$ cat config.mk
export PLATFORM = asap7
export DESIGN_NAME = id_ex_register_flat
export DESIGN_NICKNAME = d
export VERILOG_FILES = /design/src/rtl/id_ex_if.sv /design/src/rtl/id_ex_register.sv /design/src/flat_wrapper.sv
export SDC_FILE = /design/constraint.sdc
export NUM_CORES = 1
export LEC_CHECK = 0
export BUFFER_PORTS_ARGS = -buffer_cell BUFx2_ASAP7_75t_R
export CORE_MARGIN = 3
export CORE_UTILIZATION = 43
export CORNER = TC
export CTS_CLUSTER_DIAMETER = 30
export DETAILED_ROUTE_END_ITERATION = 12
export HOLD_SLACK_MARGIN = 3.0
export PLACE_DENSITY_LB_ADDON = 0.1
export SLEW_MARGIN = 5
export SYNTH_ARGS = -nofsm -noshare
export SYNTH_HDL_FRONTEND = slang
export SYNTH_SLANG_ARGS = --single-unit
$ cat constraint.sdc
# times in ps, capacitances in fF
create_clock -name clk_i -period 400 [get_ports clk_i]
set_input_delay 60 -clock clk_i [delete_from_list [all_inputs] [get_ports clk_i]]
set_output_delay 60 -clock clk_i [all_outputs]
set_load 1 [all_outputs]
$ cat src/rtl/id_ex_if.sv
// ID/EX pipeline register bus: ID-stage inputs, EX-stage outputs, hazard stall and bubble count.
// The master side is the surrounding pipeline; the slave side is the ID/EX register itself.
interface id_ex_if #(
    parameter int CNT_W = 16
);
    logic             mem_stall_i;
    logic             flush_i;
    logic             id_RegWrite_i;
    logic             id_MemtoReg_i;
    logic             id_MemRead_i;
    logic             id_MemWrite_i;
    logic             id_ALUSrc_i;
    logic             id_RegDst_i;
    logic [1:0]       id_ALUOp_i;
    logic [31:0]      id_RSdata_i;
    logic [31:0]      id_RTdata_i;
    logic [31:0]      id_imm_i;
    logic [4:0]       id_RS_i;
    logic [4:0]       id_RT_i;
    logic [4:0]       id_RD_i;

    logic             ie_RegWrite_o;
    logic             ie_MemtoReg_o;
    logic             ie_MemRead_o;
    logic             ie_MemWrite_o;
    logic             ie_ALUSrc_o;
    logic             ie_RegDst_o;
    logic [1:0]       ie_ALUOp_o;
    logic [31:0]      ie_RSdata_o;
    logic [31:0]      ie_RTdata_o;
    logic [31:0]      ie_imm_o;
    logic [4:0]       ie_RS_o;
    logic [4:0]       ie_RT_o;
    logic [4:0]       ie_RD_o;
    logic             ie_valid_o;
    logic             hazard_stall_o;
    logic [CNT_W-1:0] bubble_cnt_o;

    modport master (
        output mem_stall_i, flush_i,
        output id_RegWrite_i, id_MemtoReg_i, id_MemRead_i, id_MemWrite_i, id_ALUSrc_i, id_RegDst_i,
        output id_ALUOp_i, id_RSdata_i, id_RTdata_i, id_imm_i, id_RS_i, id_RT_i, id_RD_i,
        input  ie_RegWrite_o, ie_MemtoReg_o, ie_MemRead_o, ie_MemWrite_o, ie_ALUSrc_o, ie_RegDst_o,
        input  ie_ALUOp_o, ie_RSdata_o, ie_RTdata_o, ie_imm_o, ie_RS_o, ie_RT_o, ie_RD_o,
        input  ie_valid_o, hazard_stall_o, bubble_cnt_o
    );

    modport slave (
        input  mem_stall_i, flush_i,
        input  id_RegWrite_i, id_MemtoReg_i, id_MemRead_i, id_MemWrite_i, id_ALUSrc_i, id_RegDst_i,
        input  id_ALUOp_i, id_RSdata_i, id_RTdata_i, id_imm_i, id_RS_i, id_RT_i, id_RD_i,
        output ie_RegWrite_o, ie_MemtoReg_o, ie_MemRead_o, ie_MemWrite_o, ie_ALUSrc_o, ie_RegDst_o,
        output ie_ALUOp_o, ie_RSdata_o, ie_RTdata_o, ie_imm_o, ie_RS_o, ie_RT_o, ie_RD_o,
        output ie_valid_o, hazard_stall_o, bubble_cnt_o
    );
endinterface

$ cat src/rtl/id_ex_register.sv
// ID/EX pipeline register with load-use hazard detection, bubble insertion
// and a saturating count of load-use bubbles.
module id_ex_register #(
    parameter int CNT_W = 16
) (
    input logic    clk_i,
    input logic    rst_i,
    id_ex_if.slave bus
);
    typedef struct packed {
        logic        reg_write;
        logic        memto_reg;
        logic        mem_read;
        logic        mem_write;
        logic        alu_src;
        logic        reg_dst;
        logic [1:0]  alu_op;
        logic [31:0] rs_data;
        logic [31:0] rt_data;
        logic [31:0] imm;
        logic [4:0]  rs;
        logic [4:0]  rt;
        logic [4:0]  rd;
    } slot_t;

    localparam logic [CNT_W-1:0] CNT_MAX = '1;

    slot_t            w_id_slot;
    slot_t            r_slot;
    logic             r_valid;
    logic [CNT_W-1:0] r_bubble_cnt;
    logic             w_hazard;
    logic             w_bubble;
    logic             w_count;

    assign w_id_slot = '{
        reg_write: bus.id_RegWrite_i,
        memto_reg: bus.id_MemtoReg_i,
        mem_read:  bus.id_MemRead_i,
        mem_write: bus.id_MemWrite_i,
        alu_src:   bus.id_ALUSrc_i,
        reg_dst:   bus.id_RegDst_i,
        alu_op:    bus.id_ALUOp_i,
        rs_data:   bus.id_RSdata_i,
        rt_data:   bus.id_RTdata_i,
        imm:       bus.id_imm_i,
        rs:        bus.id_RS_i,
        rt:        bus.id_RT_i,
        rd:        bus.id_RD_i
    };

    // A load in EX whose destination is read by the instruction in ID; $0 never hazards.
    assign w_hazard = r_valid & r_slot.mem_read & (r_slot.rt != 5'd0) &
                      ((r_slot.rt == bus.id_RS_i) | (r_slot.rt == bus.id_RT_i));
    assign w_bubble = bus.flush_i | w_hazard;
    assign w_count  = ~bus.flush_i & w_hazard & (r_bubble_cnt != CNT_MAX);

    // NOTE: sequential state uses non-blocking assignments so every register samples pre-edge values.
    always_ff @(posedge clk_i or negedge rst_i) begin
        if (!rst_i) begin
            r_slot       <= '0;
            r_valid      <= 1'b0;
            r_bubble_cnt <= '0;
        end else if (!bus.mem_stall_i) begin
            if (w_bubble) begin
                r_slot  <= '0;
                r_valid <= 1'b0;
            end else begin
                r_slot  <= w_id_slot;
                r_valid <= 1'b1;
            end
            if (w_count) begin
                r_bubble_cnt <= r_bubble_cnt + CNT_W'(1);
            end
        end
    end

    assign bus.ie_RegWrite_o  = r_slot.reg_write;
    assign bus.ie_MemtoReg_o  = r_slot.memto_reg;
    assign bus.ie_MemRead_o   = r_slot.mem_read;
    assign bus.ie_MemWrite_o  = r_slot.mem_write;
    assign bus.ie_ALUSrc_o    = r_slot.alu_src;
    assign bus.ie_RegDst_o    = r_slot.reg_dst;
    assign bus.ie_ALUOp_o     = r_slot.alu_op;
    assign bus.ie_RSdata_o    = r_slot.rs_data;
    assign bus.ie_RTdata_o    = r_slot.rt_data;
    assign bus.ie_imm_o       = r_slot.imm;
    assign bus.ie_RS_o        = r_slot.rs;
    assign bus.ie_RT_o        = r_slot.rt;
    assign bus.ie_RD_o        = r_slot.rd;
    assign bus.ie_valid_o     = r_valid;
    assign bus.hazard_stall_o = w_hazard;
    assign bus.bubble_cnt_o   = r_bubble_cnt;
endmodule
$ cat src/flat_wrapper.sv
// flat-port wrapper written by rule: the top's interface ports become plain ports
module id_ex_register_flat 
#(
    parameter int CNT_W = 16
)
  (clk_i, rst_i, bus_mem_stall_i, bus_flush_i, bus_id_RegWrite_i, bus_id_MemtoReg_i, bus_id_MemRead_i, bus_id_MemWrite_i, bus_id_ALUSrc_i, bus_id_RegDst_i, bus_id_ALUOp_i, bus_id_RSdata_i, bus_id_RTdata_i, bus_id_imm_i, bus_id_RS_i, bus_id_RT_i, bus_id_RD_i, bus_ie_RegWrite_o, bus_ie_MemtoReg_o, bus_ie_MemRead_o, bus_ie_MemWrite_o, bus_ie_ALUSrc_o, bus_ie_RegDst_o, bus_ie_ALUOp_o, bus_ie_RSdata_o, bus_ie_RTdata_o, bus_ie_imm_o, bus_ie_RS_o, bus_ie_RT_o, bus_ie_RD_o, bus_ie_valid_o, bus_hazard_stall_o, bus_bubble_cnt_o);
  id_ex_if #(.CNT_W(CNT_W)) bus_i ();
  input logic clk_i;
  input logic rst_i;
  input wire logic [$bits(bus_i.mem_stall_i)-1:0] bus_mem_stall_i;
  input wire logic [$bits(bus_i.flush_i)-1:0] bus_flush_i;
  input wire logic [$bits(bus_i.id_RegWrite_i)-1:0] bus_id_RegWrite_i;
  input wire logic [$bits(bus_i.id_MemtoReg_i)-1:0] bus_id_MemtoReg_i;
  input wire logic [$bits(bus_i.id_MemRead_i)-1:0] bus_id_MemRead_i;
  input wire logic [$bits(bus_i.id_MemWrite_i)-1:0] bus_id_MemWrite_i;
  input wire logic [$bits(bus_i.id_ALUSrc_i)-1:0] bus_id_ALUSrc_i;
  input wire logic [$bits(bus_i.id_RegDst_i)-1:0] bus_id_RegDst_i;
  input wire logic [$bits(bus_i.id_ALUOp_i)-1:0] bus_id_ALUOp_i;
  input wire logic [$bits(bus_i.id_RSdata_i)-1:0] bus_id_RSdata_i;
  input wire logic [$bits(bus_i.id_RTdata_i)-1:0] bus_id_RTdata_i;
  input wire logic [$bits(bus_i.id_imm_i)-1:0] bus_id_imm_i;
  input wire logic [$bits(bus_i.id_RS_i)-1:0] bus_id_RS_i;
  input wire logic [$bits(bus_i.id_RT_i)-1:0] bus_id_RT_i;
  input wire logic [$bits(bus_i.id_RD_i)-1:0] bus_id_RD_i;
  output wire logic [$bits(bus_i.ie_RegWrite_o)-1:0] bus_ie_RegWrite_o;
  output wire logic [$bits(bus_i.ie_MemtoReg_o)-1:0] bus_ie_MemtoReg_o;
  output wire logic [$bits(bus_i.ie_MemRead_o)-1:0] bus_ie_MemRead_o;
  output wire logic [$bits(bus_i.ie_MemWrite_o)-1:0] bus_ie_MemWrite_o;
  output wire logic [$bits(bus_i.ie_ALUSrc_o)-1:0] bus_ie_ALUSrc_o;
  output wire logic [$bits(bus_i.ie_RegDst_o)-1:0] bus_ie_RegDst_o;
  output wire logic [$bits(bus_i.ie_ALUOp_o)-1:0] bus_ie_ALUOp_o;
  output wire logic [$bits(bus_i.ie_RSdata_o)-1:0] bus_ie_RSdata_o;
  output wire logic [$bits(bus_i.ie_RTdata_o)-1:0] bus_ie_RTdata_o;
  output wire logic [$bits(bus_i.ie_imm_o)-1:0] bus_ie_imm_o;
  output wire logic [$bits(bus_i.ie_RS_o)-1:0] bus_ie_RS_o;
  output wire logic [$bits(bus_i.ie_RT_o)-1:0] bus_ie_RT_o;
  output wire logic [$bits(bus_i.ie_RD_o)-1:0] bus_ie_RD_o;
  output wire logic [$bits(bus_i.ie_valid_o)-1:0] bus_ie_valid_o;
  output wire logic [$bits(bus_i.hazard_stall_o)-1:0] bus_hazard_stall_o;
  output wire logic [$bits(bus_i.bubble_cnt_o)-1:0] bus_bubble_cnt_o;
  assign bus_i.mem_stall_i = bus_mem_stall_i;
  assign bus_i.flush_i = bus_flush_i;
  assign bus_i.id_RegWrite_i = bus_id_RegWrite_i;
  assign bus_i.id_MemtoReg_i = bus_id_MemtoReg_i;
  assign bus_i.id_MemRead_i = bus_id_MemRead_i;
  assign bus_i.id_MemWrite_i = bus_id_MemWrite_i;
  assign bus_i.id_ALUSrc_i = bus_id_ALUSrc_i;
  assign bus_i.id_RegDst_i = bus_id_RegDst_i;
  assign bus_i.id_ALUOp_i = bus_id_ALUOp_i;
  assign bus_i.id_RSdata_i = bus_id_RSdata_i;
  assign bus_i.id_RTdata_i = bus_id_RTdata_i;
  assign bus_i.id_imm_i = bus_id_imm_i;
  assign bus_i.id_RS_i = bus_id_RS_i;
  assign bus_i.id_RT_i = bus_id_RT_i;
  assign bus_i.id_RD_i = bus_id_RD_i;
  assign bus_ie_RegWrite_o = bus_i.ie_RegWrite_o;
  assign bus_ie_MemtoReg_o = bus_i.ie_MemtoReg_o;
  assign bus_ie_MemRead_o = bus_i.ie_MemRead_o;
  assign bus_ie_MemWrite_o = bus_i.ie_MemWrite_o;
  assign bus_ie_ALUSrc_o = bus_i.ie_ALUSrc_o;
  assign bus_ie_RegDst_o = bus_i.ie_RegDst_o;
  assign bus_ie_ALUOp_o = bus_i.ie_ALUOp_o;
  assign bus_ie_RSdata_o = bus_i.ie_RSdata_o;
  assign bus_ie_RTdata_o = bus_i.ie_RTdata_o;
  assign bus_ie_imm_o = bus_i.ie_imm_o;
  assign bus_ie_RS_o = bus_i.ie_RS_o;
  assign bus_ie_RT_o = bus_i.ie_RT_o;
  assign bus_ie_RD_o = bus_i.ie_RD_o;
  assign bus_ie_valid_o = bus_i.ie_valid_o;
  assign bus_hazard_stall_o = bus_i.hazard_stall_o;
  assign bus_bubble_cnt_o = bus_i.bubble_cnt_o;
  id_ex_register #(.CNT_W(CNT_W)) u_core (.clk_i(clk_i), .rst_i(rst_i), .bus(bus_i));
endmodule
==> results.sh, run 1 <==
export IMPL_timing_max_cap_violations=0
export IMPL_finalWorstPathRequiredPeriod_ps=382
export IMPL_synthTopCellsByArea="DFFASRHQNx1_ASAP7_75t_R 61%, AO32x1_ASAP7_75t_R 17%, INVx1_ASAP7_75t_R 7.3%"
export IMPL_num_io_pins=260
export IMPL_p_leak_nw=84.0
export IMPL_firstDrtPassIters=4
export IMPL_via_count_of_the_first_global_routing_pass=7011
export IMPL_core_region_area_um2=188
export IMPL_syn_instance_count=509
export IMPL_first_pass_grt_wire_length_mm=4.10
export IMPL_finalSetupViolCount=0
export IMPL_area_growth_syn_to_layout_pct=46.5
export IMPL_critPathCaptureType="primary output"
export IMPL_route_vias_total=7356
export IMPL_detailedPlacementHpwl_mm=2.07
export IMPL_drt_wl_total_mm=2.78
export IMPL_worstPathRequired_ps=340
export IMPL_clockRootBuffer="BUFx4_ASAP7_75t_R"
export IMPL_clk_transition_reported_paths_ps=16
export IMPL_numPortBuffers=259
export IMPL_detail_route_vias_per_cell=6.55
export IMPL_cts_buffer_depth=2
export IMPL_synthDistinctLibCells=23
export IMPL_seqCellArea_um2=51.6
export IMPL_n_antenna_cell=0
export IMPL_timing_hold_worst_class="input pin to asynchronous set/reset pin"
export IMPL_setup_tns_ps=0
export IMPL_cts_sinks=136
export IMPL_worstMarginPinSlew_ps=261
export IMPL_detail_route_drc_violations=0
export IMPL_skew_ps=5.84
export IMPL_layout_drive_gt1_share=0.441
export IMPL_finish_net_count=1134
export IMPL_fp_dieArea_um2=399
export IMPL_worst_setup_path_start_kind="flop"
export IMPL_post_synth_top_area_cell="DFFASRHQNx1_ASAP7_75t_R"
export IMPL_worst_slew_margin_rel=0.183
export IMPL_crit_fanout=4
export IMPL_outcome="finished, final reports clean"
export IMPL_globalplace_congestion=0.558
export IMPL_max_vdd_ir_drop_mv=3.08
export IMPL_layout_worst_path_cycle_share=0.954
export IMPL_power_density_nw_per_um2=7590
export IMPL_detail_route_antenna_nets=0
export IMPL_critPathKind="flop to primary output"
export IMPL_initial_detailed_routing_violation_count=338
export IMPL_clock_latency_ps=84
export IMPL_synth_seq_cells=136
export IMPL_wl_m3_mm=1.19
export IMPL_num_fill_cells=968
export IMPL_fmaxAchievable_mhz=2620
export IMPL_synth_top_cell_area_share=0.614
export IMPL_route_layer_m2_wl_um=824
export IMPL_cts_made_buffers=17
export IMPL_die_w_um=20.0
export IMPL_grt_util_overall=0.0818
export IMPL_grt_overflow=0
export IMPL_crit_arrival_ps=322
export IMPL_multi_input_logic_area_um2=22.6
export IMPL_holdWs_ps=12.9
export IMPL_syn_mean_instance_area_um2=0.165
export IMPL_design_power_total_uw=935
export IMPL_post_synthesis_instance_area_um2=84.0
export IMPL_finalHoldViolCount=0
export IMPL_tritoncts="built"
export IMPL_cts_h_tree_depth=4
export IMPL_dr_wl_m4_um=526
export IMPL_route_detailed_wl_per_inst_um=2.47
export IMPL_synth_sequential_area_ratio=0.614
export IMPL_grt_start_max_net_pins=122
export IMPL_synth_warning_count=1
export IMPL_grt_setup_unrepaired="no"
export IMPL_die_height_um=20.0
export IMPL_rows=50
export IMPL_slew_violations=0
export IMPL_floorplan_initialDensity=0.447
## final timing paths
path / depth (start not counted) / from / slack (ps) / to
min in group clk_i: 3 / bus_id_RTdata_i[11] / 15 / u_core.bus.ie_RTdata_o[11]
max reg2reg: 7 / u_core.bus.ie_RT_o[4] / 57 / u_core.bus.ie_RSdata_o[24]
max in group asynchronous: 3 / rst_i / 251 / u_core.bus.ie_RTdata_o[28]
max: 6 / u_core.bus.ie_RT_o[4] / 18 / bus_hazard_stall_o
min: 2 / rst_i / 13 / u_core.bus.ie_imm_o[7]
min reg2reg: 1 / u_core.bus.bubble_cnt_o[15] / 64 / u_core.bus.bubble_cnt_o[15]
## logic make-up after synthesis
family / count (synthesis) / share of synthesized area
xor+xnor: 23 / 0.0439
flops: 136 / 0.614
buf+inv: 182 / 0.118
other cells: 1 / 0.000521
compound gates: 126 / 0.174
simple gates: 41 / 0.0493
## through the flow
step | cells | setup slack (ps) | cell area [um^2] | utilization
after global routing | 1123 | 3.00 | 123 | 0.655
after floorplan | 644 | 96.6 | 89.9 | -
final | 1123 | 18.4 | 123 | 0.655
after detailed placement | 968 | 50.8 | 109 | 0.579
after global placement | 968 | 52.1 | 109 | 0.579
after CTS | 1123 | 14.4 | 123 | 0.655
## per-layer routing
metal | vias to the layer above | GRT usage
M3 | 672 | 0.142
M5 | 2 | 0.0464
M7 | - | 0
M2 | 3877 | 0.152
M4 | 160 | 0.0674
M6 | 0 | 0
M1 | 2645 | -
## cells in the mapped netlist (all sizes together)
| library cell | number |
|---|---|
| AND2 | 1 |
| AND3 | 5 |
| AND4 | 6 |
| AND5 | 6 |
| AO21 | 1 |
| AO22 | 1 |
| AO32 | 119 |
| AOI21 | 2 |
| BUF | 42 |
| DFFASRHQN | 136 |
| INV | 140 |
| NAND2 | 2 |
| NOR2 | 8 |
| OA21 | 2 |
| OAI21 | 1 |
| OR2 | 3 |
| OR3 | 2 |
| OR4 | 4 |
| OR5 | 4 |
| TIEHI | 1 |
| XNOR2 | 23 |
## layout make-up
type                    instances  area share
clock buffers                  22      0.0349
clock inverters                 9     0.00628
inverters                     140      0.0497
multi-input cells             191       0.183
flip-flops and latches        136       0.419
well taps                     100      0.0237
tie cells                     136      0.0483
repair buffers                389       0.235
## what timing repair did
item                                    CTS  global route
endpoints found under the setup margin    1             0
setup buffers                             3             0
resized for setup                         0             0
hold endpoints to repair                125             0
hold buffers                            120             0
## cell usage in the layout, fill, tap and decap left out, types with 2 or more instances in the layout
cell type	count
NAND2x2_ASAP7_75t_R	2
TIEHIx1_ASAP7_75t_R	136
BUFx8_ASAP7_75t_R	3
OR4x1_ASAP7_75t_R	4
OR5x1_ASAP7_75t_R	4
OR3x1_ASAP7_75t_R	2
INVx1_ASAP7_75t_R	140
AOI21x1_ASAP7_75t_R	2
BUFx3_ASAP7_75t_R	4
BUFx2_ASAP7_75t_R	378
DFFASRHQNx1_ASAP7_75t_R	136
OR2x2_ASAP7_75t_R	3
AND3x1_ASAP7_75t_R	5
OA21x2_ASAP7_75t_R	2
AO32x1_ASAP7_75t_R	119
NOR2x1_ASAP7_75t_R	8
AND4x1_ASAP7_75t_R	6
INVx3_ASAP7_75t_R	3
INVx4_ASAP7_75t_R	5
XNOR2x2_ASAP7_75t_R	23
BUFx4_ASAP7_75t_R	2
BUFx6f_ASAP7_75t_R	5
BUFx10_ASAP7_75t_R	19
AND5x1_ASAP7_75t_R	6
## power by group
group	internal (mW)	total [mW]	switching [mW]	leakage, nW
Sequential	0.328	0.343	0.0141	22.4
Clock	0.230	0.396	0.166	7.26
Combinational	0.0983	0.197	0.0982	54.4
Total	0.657	0.935	0.278	84.0
## registers in the layout (all words and copies together) (netlist names)
register and flops:
u_core.bus.ie_RD_o 5, u_core.bus.ie_RT_o 5, u_core.bus.ie_MemRead_o 1, u_core.bus.ie_RTdata_o 32
u_core.bus.ie_RS_o 5, u_core.bus.ie_RegDst_o 1, u_core.bus.ie_imm_o 32, u_core.bus.ie_RegWrite_o 1
u_core.bus.ie_ALUSrc_o 1, u_core.bus.ie_ALUOp_o 2, u_core.bus.bubble_cnt_o 16, u_core.bus.ie_MemWrite_o 1
u_core.bus.ie_MemtoReg_o 1, u_core.bus.ie_valid_o 1, u_core.bus.ie_RSdata_o 32
## critical path: stages (launching register included)
cell and delay (ps):
DFFASRHQNx1_ASAP7_75t_R 73, XNOR2x2_ASAP7_75t_R 43, OR5x1_ASAP7_75t_R 57, NAND2x2_ASAP7_75t_R 22, NAND2x2_ASAP7_75t_R 13, INVx1_ASAP7_75t_R 9
BUFx2_ASAP7_75t_R 19
No activity file was read; power rests on OpenSTA's default activity.
==> run 2: changes to the inputs <==
CORE_UTILIZATION = 50   (was 43)
==> run 2 against run 1 <==
  * Combinational power is essentially flat
  * Setup slack gained 0.49 ps
  * Clock-buffer cell count is the same
  * Global-route usage grew 0.81 points
  * Via count shrank 0.15%
  * Final cell count shrank 0.71%
  * Critical endpoint unchanged
==> results.sh, run 2 (synthesis gave the netlist of run 1 again) <==
export IMPL_numPortBuffers=259
export IMPL_globalplace_congestion=0.578
export IMPL_cts_h_tree_depth=4
export IMPL_timing_rr_end="u_core.bus.ie_RTdata_o[3]"
export IMPL_sw_frac_of_total=0.294
export IMPL_grt_util_overall=0.0899
export IMPL_floorplan_initialDensity=0.513
export IMPL_num_io_pins=260
export IMPL_layout_drive_gt1_share=0.442
export IMPL_finalSetupViolCount=0
export IMPL_max_stage_delay_ps=71
export IMPL_timing_max_cap_violations=0
export IMPL_crit_path_launch="u_core.bus.ie_RT_o[2]"
export IMPL_detail_route_antenna_nets=0
export IMPL_cp_slowest_cell="DFFASRHQNx1_ASAP7_75t_R"
export IMPL_worst_slew_margin_rel=0.390
export IMPL_p_leak_nw=83.1
export IMPL_slew_violations=0
export IMPL_cellInternalPower_uw=656
export IMPL_fp_dieArea_um2=360
export IMPL_critical_path_stages=6
export IMPL_tritoncts="built"
export IMPL_route_vias_total=7345
export IMPL_critPathKind="flop to primary output"
export IMPL_worst_r2r_path_depth=6
export IMPL_rows=47
export IMPL_cpLargestDelayFamily="simple AND/OR/NAND/NOR gates"
export IMPL_finalHoldViolCount=0
export IMPL_regToRegSetupSlack_ps=63
export IMPL_layout_worst_path_cycle_share=0.953
export IMPL_area_growth_syn_to_layout_pct=45.9
export IMPL_max_vdd_ir_drop_mv=2.99
export IMPL_seqPwrFrac=0.369
export IMPL_seqCellArea_um2=51.6
export IMPL_worstMarginPinSlew_ps=195
export IMPL_core_region_area_um2=164
export IMPL_timing_hold_worst_class="input pin to asynchronous set/reset pin"
export IMPL_finish_net_count=1132
export IMPL_path_buf_inv=2
export IMPL_clockRootBuffer="BUFx4_ASAP7_75t_R"
export IMPL_via_count_of_the_first_global_routing_pass=7000
export IMPL_setup_tns_ps=0
export IMPL_final_cell_mix="378 x BUFx2_ASAP7_75t_R, 139 x INVx1_ASAP7_75t_R, 136 x DFFASRHQNx1_ASAP7_75t_R, 136 x TIEHIx1_ASAP7_75t_R, 119 x AO32x1_ASAP7_75t_R"
export IMPL_drt_wl_total_mm=2.73
export IMPL_num_fill_cells=779
export IMPL_n_antenna_cell=0
export IMPL_outcome="finished, final reports clean"
export IMPL_cts_buffer_depth=2
export IMPL_layout_cells_most_common="BUFx2_ASAP7_75t_R"
export IMPL_clock_latency_ps=83
export IMPL_grt_start_max_net_pins=108
export IMPL_crit_fanout=4
export IMPL_initial_detailed_routing_violation_count=209
export IMPL_crit_reg2reg_launch="u_core.bus.ie_RT_o[2]"
export IMPL_worst_setup_path_start_kind="flop"
export IMPL_die_w_um=19.0
export IMPL_critPathCaptureType="primary output"
export IMPL_worstPathRequired_ps=340
export IMPL_finalWorstPathRequiredPeriod_ps=381
export IMPL_cts_sinks=136
export IMPL_skew_ps=5.14
export IMPL_power_density_nw_per_um2=7580
export IMPL_power_share_combinational=0.211
export IMPL_firstDrtPassIters=4
export IMPL_fmaxAchievable_mhz=2620
export IMPL_first_pass_grt_wire_length_mm=4.04
export IMPL_worst_path_most_repeated_cell="NAND2x2_ASAP7_75t_R"
export IMPL_detail_route_vias_per_cell=6.59
export IMPL_crit_arrival_ps=321
export IMPL_cp_cell_sequence="XNOR2x2 -> OR5x1 -> NAND2x2 -> NAND2x2 -> INVx2 -> BUFx2"
export IMPL_grt_setup_unrepaired="no"
export IMPL_clk_transition_reported_paths_ps=15
export IMPL_design_power_total_uw=929
export IMPL_multi_input_logic_area_um2=22.5
export IMPL_cts_made_buffers=17
export IMPL_die_height_um=19.0
export IMPL_power_switching_uw=273
export IMPL_grt_overflow=0
export IMPL_detail_route_drc_violations=0
export IMPL_power_clock_fraction=0.420
export IMPL_route_detailed_wl_per_inst_um=2.45
export IMPL_detailedPlacementHpwl_mm=2.06
## run 2: cell types whose count changed in the layout (fill, tap and decap cells not counted)
cell | before | now
BUFx10_ASAP7_75t_R | 19 | 18
INVx1_ASAP7_75t_R | 140 | 139
BUFx3_ASAP7_75t_R | 4 | 6
BUFx6f_ASAP7_75t_R | 5 | 3
INVx2_ASAP7_75t_R | 0 | 1
NAND2x1_ASAP7_75t_R | 1 | 0
## run 2: metrics by stage
step	instances	worst slack (ps)	hold WS, ps	util	cell area [um^2]
final	1115	18.8	14.9	0.748	123
after global routing	1115	4.08	11.5	0.748	123
after CTS	1113	10.4	3.87	0.747	122
after detailed placement	963	49.1	65.0	0.663	109
after global placement	963	53.5	63.1	0.663	109
after floorplan	644	96.6	38.8	-	89.9
## run 2: repair_timing
| item | 4_1_cts | 5_1_grt |
|---|---|---|
| endpoints found under the hold margin | 118 | 14 |
| hold buffers | 118 | 2 |
| endpoints found under the setup margin | 1 | 1 |
| resized for setup | 0 | 1 |
| pin swaps | 1 | 4 |
| setup buffers | 1 | 0 |
## run 2: worst max path at each step
stage,slack (ps),endpoint
4_1_cts,10,bus_hazard_stall_o
2_1_floorplan,97,bus_hazard_stall_o
3_3_place_gp,53,u_core.bus.ie_RTdata_o[7]
3_5_place_dp,49,u_core.bus.ie_RSdata_o[5]
5_1_grt,4,bus_hazard_stall_o
6_report,19,bus_hazard_stall_o
## run 2: cell type report
class,count,share of cell area
clock buffer,22,0.0351
timing repair buffer,388,0.234
clock inverter,9,0.00631
multi-input combinational,190,0.183
tie,136,0.0485
inverter,140,0.0501
sequential,136,0.421
tap,94,0.0224
## run 2: layer usage
layer	global-route usage	vias up	wire length, um
M1	-	2640	-
M2	0.168	3798	790
M3	0.157	755	1140
M4	0.0730	150	550
M5	0.0509	2	249
M6	0	0	0
M7	0	-	0
## run 2: power groups by stage
stage	sequential [mW]	clock, mW	combinational, mW
after global placement	0.348	0	0.173
after floorplan	0.347	0	0.0978
after global routing	0.344	0.407	0.208
after detailed placement	0.349	0	0.175
final	0.343	0.390	0.196
after CTS	0.343	0.395	0.196
